File: src/rtl/button_reader.sv
// button_reader: synchronises, debounces and decodes one raw board button.
// Presents a clean level, one-cycle press/release pulses and a wrapping press counter.
// Optional feature macro: LONG_PRESS_EN builds the hold counter and the long_press pulse.
// Without it, long_press is tied low and LONG_CYCLES has no effect.
// The release pulse port is named release_pulse because "release" is a reserved word.

module button_reader #(
    parameter int DEBOUNCE_CYCLES = 1_000_000,
    parameter int LONG_CYCLES     = 100_000_000,
    parameter int PRESS_CNT_W     = 8,
    parameter bit ACTIVE_LOW      = 1'b1
) (
    input  logic                   clk,
    input  logic                   rst,
    input  logic                   btn,
    output logic                   level,
    output logic                   press,
    output logic                   release_pulse,
    output logic                   long_press,
    output logic [PRESS_CNT_W-1:0] press_count
);

    localparam int            DW       = $clog2(DEBOUNCE_CYCLES);
    localparam logic [DW-1:0] DEB_LAST = DW'(DEBOUNCE_CYCLES - 1);
    localparam logic          IDLE_RAW = ACTIVE_LOW;

    typedef enum logic [1:0] {
        RELEASED,
        PRESSING,
        PRESSED,
        RELEASING
    } state_t;

    // Counters shorter than 2 cycles would make the debounce or hold counters degenerate.
    generate
        if (DEBOUNCE_CYCLES < 2 || LONG_CYCLES < 2) begin : g_bad_params
            $error("button_reader: DEBOUNCE_CYCLES and LONG_CYCLES must both be >= 2");
        end
    endgenerate

    logic                   sync1;
    logic                   sync2;
    logic                   p;
    state_t                 state;
    state_t                 state_next;
    logic [DW-1:0]          deb_cnt;
    logic [DW-1:0]          deb_next;
    logic                   level_next;
    logic                   press_next;
    logic                   rel_next;
    logic [PRESS_CNT_W-1:0] count_next;

    // The two-flop synchroniser idles at the unpressed pad value, so reset never looks like a press.
    always_ff @(posedge clk or negedge rst) begin
        if (!rst) begin
            sync1 <= IDLE_RAW;
            sync2 <= IDLE_RAW;
        end else begin
            sync1 <= btn;
            sync2 <= sync1;
        end
    end

    assign p = ACTIVE_LOW ? ~sync2 : sync2;

    // Debounce FSM: a change is accepted only after p has disagreed with level for DEBOUNCE_CYCLES cycles.
    always_comb begin
        state_next = state;
        deb_next   = deb_cnt;
        level_next = level;
        press_next = 1'b0;
        rel_next   = 1'b0;
        count_next = press_count;
        case (state)
            RELEASED: begin
                if (p) begin
                    state_next = PRESSING;
                    deb_next   = DW'(1);
                end
            end
            PRESSING: begin
                if (!p) begin
                    state_next = RELEASED;
                    deb_next   = '0;
                end else if (deb_cnt == DEB_LAST) begin
                    state_next = PRESSED;
                    deb_next   = '0;
                    press_next = 1'b1;
                    level_next = 1'b1;
                    count_next = press_count + PRESS_CNT_W'(1);
                end else begin
                    deb_next = deb_cnt + DW'(1);
                end
            end
            PRESSED: begin
                if (!p) begin
                    state_next = RELEASING;
                    deb_next   = DW'(1);
                end
            end
            RELEASING: begin
                if (p) begin
                    state_next = PRESSED;
                    deb_next   = '0;
                end else if (deb_cnt == DEB_LAST) begin
                    state_next = RELEASED;
                    deb_next   = '0;
                    rel_next   = 1'b1;
                    level_next = 1'b0;
                end else begin
                    deb_next = deb_cnt + DW'(1);
                end
            end
            default: begin
                state_next = RELEASED;
                deb_next   = '0;
            end
        endcase
    end

    // State, debounce counter and all user-visible outputs are registered together.
    always_ff @(posedge clk or negedge rst) begin
        if (!rst) begin
            state         <= RELEASED;
            deb_cnt       <= '0;
            level         <= 1'b0;
            press         <= 1'b0;
            release_pulse <= 1'b0;
            press_count   <= '0;
        end else begin
            state         <= state_next;
            deb_cnt       <= deb_next;
            level         <= level_next;
            press         <= press_next;
            release_pulse <= rel_next;
            press_count   <= count_next;
        end
    end

`ifdef LONG_PRESS_EN
    localparam int            HW        = $clog2(LONG_CYCLES);
    localparam logic [HW-1:0] HOLD_LAST = HW'(LONG_CYCLES - 1);

    logic [HW-1:0] hold_cnt;
    logic [HW-1:0] hold_next;
    logic          long_done;
    logic          long_done_next;
    logic          long_next;

    // Hold timer runs while debounced-pressed, fires once, freezes, and re-arms on press or release.
    always_comb begin
        hold_next      = hold_cnt;
        long_done_next = long_done;
        long_next      = 1'b0;
        if (press_next || rel_next) begin
            hold_next      = '0;
            long_done_next = 1'b0;
        end else if ((state == PRESSED || state == RELEASING) && !long_done) begin
            if (hold_cnt == HOLD_LAST) begin
                long_next      = 1'b1;
                long_done_next = 1'b1;
            end else begin
                hold_next = hold_cnt + HW'(1);
            end
        end
    end

    // Hold timer registers and the registered long_press pulse.
    always_ff @(posedge clk or negedge rst) begin
        if (!rst) begin
            hold_cnt   <= '0;
            long_done  <= 1'b0;
            long_press <= 1'b0;
        end else begin
            hold_cnt   <= hold_next;
            long_done  <= long_done_next;
            long_press <= long_next;
        end
    end
`else
    assign long_press = 1'b0;
`endif

endmodule
File: config.mk
export PLATFORM = ihp-sg13g2
export DESIGN_NAME = button_reader
export DESIGN_NICKNAME = d
export VERILOG_FILES = /design/src/rtl/button_reader.sv
export SDC_FILE = /design/constraint.sdc
export NUM_CORES = 1
export LEC_CHECK = 0
export ABC_AREA = 1
export BUFFER_PORTS_ARGS = -buffer_cell sg13g2_buf_2
export CAP_MARGIN = 5
export CORE_MARGIN = 24
export CORE_UTILIZATION = 25
export DETAILED_ROUTE_END_ITERATION = 16
export SYNTH_ARGS = -nofsm -noshare
export SYNTH_HDL_FRONTEND = slang
export SYNTH_SLANG_ARGS = --single-unit
File: constraint.sdc
create_clock -name clk -period 1.5 [get_ports clk]
set_input_delay 0.15 -clock clk [delete_from_list [all_inputs] [get_ports clk]]
set_output_delay 0.15 -clock clk [all_outputs]
set_load 0.05 [all_outputs]
==> results of run 1 <==
report_power, final:
group | switching (uW) | internal [uW]
combinational | 34.9 | 12.2
sequential | 5.84 | 1270
clock | 212 | 229
logic make-up (layout without fill, tap and decap cells):
family                    Yosys count  count (layout)
and+or+nand+nor                    93              93
buffers and inverters              40              78
DFF                                35              35
AOI/OAI and AO/OA                  18              18
xor gates and xnor gates           10              10
other                               1               1
registers in the layout, summed over array words and instances, names as in the netlist:
name,cells
press_count,8
deb_cnt,20
release_pulse,1
press,1
state,2
sync2,1
level,1
sync1,1
layout by cell type (no fill, tap or decap):
master	synthesis	final
a21oi_1	7	7
buf_4	0	11
buf_2	0	13
nand3_1	6	6
nor4_1	3	3
nor3_2	4	4
nand2_1	20	20
inv_2	1	1
nor2_1	25	25
nand4_1	6	6
o21ai_1	8	8
tielo	1	1
inv_1	37	42
a21o_1	2	2
nor2_2	1	1
xor2_1	1	1
nor4_2	1	1
buf_1	1	10
inv_4	1	1
and3_1	5	5
nor2b_2	1	1
a221oi_1	1	1
nor3_1	13	13
and2_1	2	2
xnor2_1	9	9
nor2b_1	2	2
nand2_2	4	4
dfrbpq_1	35	35
routing by layer:
layer	up-vias	global-route usage (%)
Metal1	729	-
Metal2	628	6.428
Metal3	20	4.963
Metal4	0	0
Metal5	-	0
per-stage QoR:
stage,power (uW),setup WS [ns]
after floorplan,1315,0.2937
after global placement,1339,0.1650
after detailed placement,1340,0.1409
after CTS,1782,0.1190
after global routing,1832,0.1032
final,1766,0.2288
critical path, cell delays in order (launching register included):
cell,delay (ns)
dfrbpq_1,0.21
nand2_2,0.07
nor3_2,0.18
and3_1,0.18
nand2_1,0.11
nor3_1,0.19
nand2_1,0.11
inv_1,0.05
nor3_1,0.03
how the worst max path moves through the flow:
stage	startpoint	end	slack, ns
3_3_place_gp	deb_cnt[14]$_DFFE_PN0P_	press_count[7]$_DFFE_PN0P_	0.17
2_1_floorplan	press_count[0]$_DFFE_PN0P_	press_count[7]$_DFFE_PN0P_	0.29
3_5_place_dp	deb_cnt[14]$_DFFE_PN0P_	press_count[7]$_DFFE_PN0P_	0.14
6_report	deb_cnt[0]$_DFFE_PN0P_	deb_cnt[12]$_DFFE_PN0P_	0.23
4_1_cts	deb_cnt[16]$_DFFE_PN0P_	press_count[7]$_DFFE_PN0P_	0.12
5_1_grt	deb_cnt[0]$_DFFE_PN0P_	deb_cnt[8]$_DFFE_PN0P_	0.10
cell type report:
cell class	count	area [um^2]	area share, %
clock inverter	5	27.22	0.7796
sequential	35	1715	49.12
timing repair buffer	25	219.5	6.289
clock buffer	9	130.6	3.742
multi-input combinational	121	1172	33.58
tie	1	7.258	0.2079
inverter	39	219.5	6.289
what timing repair did:
item                                    CTS  global route
setup buffers                             0             2
hold buffers                              0             0
endpoints found under the setup margin    0             1
hold endpoints to repair                  0             0
==> results_dict.tcl, run 1 <==
set metrics [dict create \
    diodes 0 \
    ys.flop_type "dfrbpq_1" \
    finalCriticalPeriod_ns 1.271 \
    dp.cells 219 \
    syn_nets 200 \
    drt_iter0_markers 54 \
    status "finished, final reports clean" \
    cts_tree "built" \
    rr_endpoint "deb_cnt[12]$_DFFE_PN0P_" \
    clk_path_buf_depth 2 \
    postCtsResizedCells 0 \
    whs_endpoint "sync1$_DFF_PN1_" \
    crit_required_ns 1.59 \
    synth_compound_area_share_pct 5.640 \
    nWellTaps 0 \
    period_share_pct 84.75 \
    synth_xor_area_share_pct 4.651 \
    worstMarginPinSlew_ns 0.2951 \
    die_height_um 159.7 \
    reg2reg_depth 8 \
    cp_max_fo 5 \
    rsz0062_at_grt "false" \
    fillers 812 \
    wl_metal3_um 2336 \
    slew_viol_final 0 \
    ys_ff_latch 35 \
    avgRoutedWirePerCell_um 21.48 \
    yosys.area.top_type_share_pct 54.94 \
    dpl-instance-area_um2 3304 \
    r2r-start "deb_cnt[0]$_DFFE_PN0P_" \
    hold_depth 2 \
    setup_tns_ns 0 \
    grt_pass1_wl_um 8179 \
    cts_root_buf "buf_4" \
    rows 28 \
    grt_pass1_vias 1435 \
    drt-total-wl_um 5047 \
    ir_worst_vdd_v 0.006112 \
    yosys.area_share.simple_pct 27.27 \
    synth_area_um2 3121 \
    ys_types 26 \
    setup_viol 0 \
    die_x_um 159.7 \
    port_buffers 13 \
    clock_latency_ns 0.22 \
    min-delay-path-class "input port to flip-flop" \
    fin_nets 235 \
    path_clk_slew_ns 0.04 \
    ys_warn_count 1 \
    critPathLaunchType "flip-flop" \
    holdWs_ns 0.03803 \
    core_um2 11790 \
    syn_to_final_growth_pct 11.86 \
    clock-sinks 35 \
    endpoint_kind "flip-flop" \
    wl_metal4_um 87 \
    first_pass_iters 4 \
    p_per_area_nw_per_um2 505.8 \
    io_pins 15 \
    ys_top_cells_by_area "dfrbpq_1 55%, inv_1 6.5%, nor2_1 5.8%" \
    maxCapViolCount 0 \
    hp-start "btn" \
    start_util_pct 26.48 \
    drive_gt1_share_pct 15.74 \
    synth_top_area_cell "dfrbpq_1" \
    synth_cells 197 \
    h-tree-depth 3 \
    muxShareOfSynthArea_pct 0 \
    path_class "flip-flop to flip-flop" \
    clock_skew_ns 0.004641 \
    drv_fanout 0 \
    final_core_util_pct 29.62 \
    fin_area_um2 3491 \
    metal2_length_um 2623 \
    die-area_um2 25510 \
    ys_seq_area_share_pct 54.94 \
    antenna_left 0 \
    cp.arrival_ns 1.37 \
    synth_common_cells "37 x inv_1, 35 x dfrbpq_1, 25 x nor2_1" \
    top_layer "Metal4" \
    hold_viol 0 \
    synth_comb_area_leader "simple AND/OR/NAND/NOR gates" \
    synth.avg_cell_area_um2 15.84 \
    timing.fmax_mhz 786.7 \
    grt_use_total_pct 2.812 \
    synthMostInstantiatedCell "inv_1" \
    max_slew_margin_pct 88.23 \
    vias 1377 \
    final_cell_count_no_fill 235 \
    grt-ovfl-total 0 \
    dp_hpwl_um 4047 \
    gp_congestion 0.4825 \
    reg2reg_slack_ns 0.23 \
    leakage_uw 0.5252 \
    vias_per_cell 5.860 \
    post-route-drc-count 0 \
    grt_max_degree 9 \
    antenna_found_initial 0 \
    cts_buffers 9 \
]
Note: power is estimated with default switching activity, not from simulation.
==> run 2: changes to the inputs <==
==> constraint.sdc (replaced) <==
create_clock -name clk -period 1.3 [get_ports clk]
set_input_delay 0.13 -clock clk [delete_from_list [all_inputs] [get_ports clk]]
set_output_delay 0.13 -clock clk [all_outputs]
set_load 0.05 [all_outputs]
==> results_dict.tcl, run 2 (synthesized netlist as in run 1, its figures left out) <==
set metrics [dict create \
    path_clk_slew_ns 0.04 \
    ir_worst_vdd_v 0.003643 \
    seq_area_um2 1718 \
    metal2_length_um 2487 \
    pwr-share-clk_pct 25.0 \
    wl_metal4_um 89 \
    layout_common_cells "42 x inv_1, 33 x dfrbpq_1, 25 x nor2_1, 22 x buf_1, 20 x nand2_1" \
    grt_max_degree 9 \
    clock_skew_ns 0.005844 \
    drv_fanout 0 \
    leakage_uw 0.5192 \
    rows 28 \
    timing.final.ws_setup_ns 0.07275 \
    critPathLaunchType "flip-flop" \
    dp_slack_ns 0.01066 \
    slew_viol_final 0 \
    worstPathCellList "inv_1, nor3_2, nand4_1, buf_2, nor3_2, nand3_1, nor2_1, nand2_1, nor2b_1" \
    p_int_uw 1754 \
    dp_hpwl_um 3993 \
    grt_pass1_wl_um 8244 \
    dp.cells 231 \
    reg_top3 "deb_cnt: 20 flops, press_count: 8 flops, state: 2 flops" \
    multi_input_area_um2 1198 \
    p_sw_share_pct 14.51 \
    crit_path_frequent_cell "nor3_2" \
    cts_root_buf "buf_4" \
    gp_congestion 0.4808 \
    final_cell_count_no_fill 253 \
    switchingPower_uw 297.7 \
    start_util_pct 26.48 \
    cp_num_buf_inv 2 \
    finalCriticalPeriod_ns 1.227 \
    status "finished, final reports clean" \
    vias_per_cell 5.502 \
    wl_metal3_um 2475 \
    largest_reg_flops 20 \
    final_common_cell "inv_1" \
    core_um2 11790 \
    maxCapViolCount 0 \
    clk_path_buf_depth 2 \
    antenna_found_initial 0 \
    crit_required_ns 1.41 \
    cp.arrival_ns 1.34 \
    endpoint_kind "flip-flop" \
    period_share_pct 94.40 \
    drt-total-wl_um 5052 \
    drive_gt1_share_pct 18.58 \
    first_pass_iters 4 \
    hold_viol 0 \
    avgRoutedWirePerCell_um 19.97 \
    path_class "flip-flop to flip-flop" \
    fillers 791 \
    min-delay-path-class "input port to asynchronous set/reset pin" \
    slowest_stage "dfrbpq_1" \
    port_buffers 13 \
    grt_pass1_vias 1450 \
    grt-ovfl-total 0 \
    die_height_um 159.7 \
    max_slew_margin_pct 92.06 \
    p_per_area_nw_per_um2 558.8 \
    worstMarginPinSlew_ns 0.1991 \
    io_pins 15 \
    die-area_um2 25510 \
    cp_max_fo 4 \
    diodes 0 \
    syn_to_final_growth_pct 17.67 \
    antenna_left 0 \
    p_comb_share_pct 3.2 \
    h-tree-depth 3 \
    top_layer "Metal4" \
    cp_top_family "simple AND/OR/NAND/NOR gates" \
    nWellTaps 0 \
    vias 1392 \
    clock_latency_ns 0.22 \
    max_flop_register "deb_cnt" \
    final_core_util_pct 31.16 \
    cp_slowest_stage_delay_ns 0.21 \
    p_seq_share_pct 71.8 \
    fin_nets 253 \
    cts_buffers 9 \
    setup_viol 0 \
    drt_iter0_markers 69 \
    post-route-drc-count 0 \
    die_x_um 159.7 \
    timing.fmax_mhz 814.8 \
    clock-sinks 35 \
    holdWs_ns 0.1107 \
    cts_tree "built" \
    rsz0062_at_grt "true" \
    grt_use_total_pct 2.855 \
]
-- run 2: changes by cell type in the layout (fill, tap and decap cells not counted), sizes merged --
cell and change:
buf +17, dlygate4sd3 +1
-- run 2: layer usage --
metal | track usage, % | vias up
Metal1 | - | 767
Metal2 | 5.974 | 600
Metal3 | 5.463 | 25
Metal4 | 0 | 0
Metal5 | 0 | -
-- run 2: layout make-up --
| cell class | count | share of cell area (%) |
|---|---|---|
| sequential | 35 | 46.79 |
| clock inverter | 5 | 0.7411 |
| tie | 1 | 0.1976 |
| inverter | 39 | 6.077 |
| multi-input combinational | 121 | 32.61 |
| timing repair buffer | 43 | 10.03 |
| clock buffer | 9 | 3.557 |
-- run 2: path summary, 6_finish.rpt --
check	from	end	slack (ns)	depth (start not counted)
min in group clk	sync1$_DFF_PN1_	sync2$_DFF_PN1_	0.19	0
worst min register to register	sync1$_DFF_PN1_	sync2$_DFF_PN1_	0.19	0
worst max register to register	deb_cnt[6]$_DFFE_PN0P_	deb_cnt[19]$_DFFE_PN0P_	0.07	9
max in group asynchronous	rst	press_count[6]$_DFFE_PN0P_	0.83	3
worst max-delay path	deb_cnt[6]$_DFFE_PN0P_	deb_cnt[19]$_DFFE_PN0P_	0.07	9
worst min-delay path	rst	deb_cnt[3]$_DFFE_PN0P_	0.11	1
-- run 2: stage by stage --
step	cell area (um^2)	total power, uW	TNS [ns]
2_1_floorplan	3121	1517	0
3_3_place_gp	3406	1553	0
3_5_place_dp	3406	1555	0
4_1_cts	3563	2070	0
5_1_grt	3672	2127	-0.1355
6_report	3672	2052	0
-- run 2: what timing repair did --
action | 4_1_cts | 5_1_grt
gates resized for setup | 0 | 6
setup buffers | 0 | 7
hold endpoints to repair | 0 | 1
setup endpoints to repair | 0 | 12
hold buffers | 0 | 1
-- run 2: power by group through the flow --
stage | registers (uW) | clock network (uW) | logic (uW)
6_report | 1470 | 514 | 65.3
5_1_grt | 1470 | 580 | 75.0
4_1_cts | 1470 | 532 | 65.4
3_5_place_dp | 1490 | 0 | 65.0
3_3_place_gp | 1490 | 0 | 64.2
2_1_floorplan | 1490 | 0 | 27.1
==> run 3: changes to the inputs <==
--- a/config.mk
+++ b/config.mk
@@ -11,6 +11,7 @@
 export CORE_MARGIN = 24
 export CORE_UTILIZATION = 25
 export DETAILED_ROUTE_END_ITERATION = 16
+export GPL_TIMING_DRIVEN = 1
 export SYNTH_ARGS = -nofsm -noshare
 export SYNTH_HDL_FRONTEND = slang
 export SYNTH_SLANG_ARGS = --single-unit
==> constraint.sdc (replaced) <==
create_clock -name clk -period 1.3 [get_ports clk]
set_input_delay 0.065 -clock clk [delete_from_list [all_inputs] [get_ports clk]]
set_output_delay 0.065 -clock clk [all_outputs]
set_load 0.05 [all_outputs]
==> results_dict.tcl, run 3 (synthesized netlist as in run 1, its figures left out) <==
set metrics [dict create \
    die-area_um2 25510 \
    clock_latency_ns 0.23 \
    dp_slack_ns 0.03449 \
    r2r-start "deb_cnt[8]$_DFFE_PN0P_" \
    grt_max_degree 9 \
    cts_buffers 9 \
    cp_max_fo 4 \
    io_pins 15 \
    die_height_um 159.7 \
    fin_total_pwr_uw 2064 \
    final_core_util_pct 30.85 \
    endpoint_kind "flip-flop" \
    timing.final.ws_setup_ns 0.08504 \
    fillers 795 \
    dp.cells 231 \
    rows 28 \
    drv_fanout 0 \
    cts_tree "built" \
    grt_pass1_vias 1446 \
    crit_path_frequent_cell "nor3_2" \
    critPathLaunchType "flip-flop" \
    syn_to_final_growth_pct 16.51 \
    p_per_area_nw_per_um2 567.5 \
    max_flop_register "deb_cnt" \
    nWellTaps 0 \
    cp_slowest_stage_delay_ns 0.22 \
    fin_nets 249 \
    status "finished, final reports clean" \
    leakage_uw 0.5194 \
    die_x_um 159.7 \
    max_slew_margin_pct 91.13 \
    h-tree-depth 3 \
    final_common_cell "inv_1" \
    critPathLaunch "deb_cnt[8]$_DFFE_PN0P_" \
    gp_congestion 0.4809 \
    post-route-drc-count 0 \
    ir_worst_vdd_v 0.005078 \
    cp_top_family "simple AND/OR/NAND/NOR gates" \
    clock_skew_ns 0.005869 \
    drt_iter0_markers 42 \
    cp.arrival_ns 1.34 \
    worstPathCellList "inv_1, nor3_2, nand4_1, nor3_2, nand3_1, nor2_1, nand2_1, nor2b_1" \
    antenna_found_initial 0 \
    min-delay-path-class "input port to asynchronous set/reset pin" \
    grt_use_total_pct 2.855 \
    maxCapViolCount 0 \
    clk_path_buf_depth 2 \
    dp_hpwl_um 3950 \
    rsz0062_at_grt "true" \
    grt-ovfl-total 0 \
    vias 1415 \
    first_pass_iters 4 \
    start_util_pct 26.48 \
    vias_per_cell 5.683 \
    crit_required_ns 1.42 \
    avgRoutedWirePerCell_um 20.24 \
    cp_num_buf_inv 1 \
    core_um2 11790 \
    hold_viol 0 \
    largest_reg_flops 20 \
    final_cell_count_no_fill 249 \
    clock-sinks 35 \
    finalCriticalPeriod_ns 1.215 \
    layout_common_cells "41 x inv_1, 28 x dfrbpq_1, 25 x nor2_1, 21 x buf_1, 19 x nand2_1" \
    cts_root_buf "buf_4" \
    slew_viol_final 0 \
    port_buffers 13 \
    timing.fmax_mhz 823.1 \
    reg_top3 "deb_cnt: 20 flops, press_count: 8 flops, state: 2 flops" \
    grt_pass1_wl_um 8164 \
    period_share_pct 93.46 \
    antenna_left 0 \
    path_class "flip-flop to flip-flop" \
    slowest_stage "nand4_1" \
    diodes 0 \
    worstMarginPinSlew_ns 0.2223 \
    drive_gt1_share_pct 19.68 \
    drt-total-wl_um 5039 \
    setup_viol 0 \
    path_clk_slew_ns 0.04 \
]
-- run 3: cell count changes in the layout (fill, tap and decap cells not counted), sizes merged --
cell and delta:
buf -4
-- run 3: layout make-up --
class / count / area, um^2 / area share [%]
clock buffer: 9 / 130.6 / 3.593
clock inverter: 5 / 27.22 / 0.7485
inverter: 39 / 221.4 / 6.088
multi-input combinational: 121 / 1183 / 32.54
sequential: 35 / 1727 / 47.50
tie: 1 / 7.258 / 0.1996
timing repair buffer: 39 / 339.3 / 9.331
-- run 3: routing by layer --
layer / GRT usage, % / wire length, um
Metal2: 6.061 / 2480
Metal3: 5.396 / 2455
Metal4: 0 / 103
Metal5: 0 / 0
-- run 3: per-stage QoR --
stage               area (um^2)   TNS, ns  hold WS (ns)
floorplan                  3121         0        0.1158
global placement           3407         0        0.1774
detailed placement         3407         0        0.1756
CTS                        3582         0       0.03168
global route               3636  -0.04430       0.01429
finish                     3636         0       0.03872
-- run 3: timing repair --
action,CTS,global route
hold endpoints to repair,1,0
endpoints found under the setup margin,0,8
resized for setup,0,10
setup buffers,0,3
hold buffers,1,0
-- run 3: path summary, 6_finish.rpt --
| kind | slack, ns | cells after the start | to |
|---|---|---|---|
| setup / recovery | 0.09 | 8 | deb_cnt[19]$_DFFE_PN0P_ |
| hold reg to reg | 0.20 | 0 | sync2$_DFF_PN1_ |
| setup reg to reg | 0.09 | 8 | deb_cnt[19]$_DFFE_PN0P_ |
| max in group asynchronous | 0.84 | 3 | press_count[0]$_DFFE_PN0P_ |
| hold / removal | 0.04 | 1 | deb_cnt[5]$_DFFE_PN0P_ |
| min in group clk | 0.20 | 0 | sync2$_DFF_PN1_ |
-- run 3: report_power, final --
part           switching [uW]  internal [uW]
sequential               6.24           1470
clock                     257            265
combinational            42.8           21.9
total                     307           1760
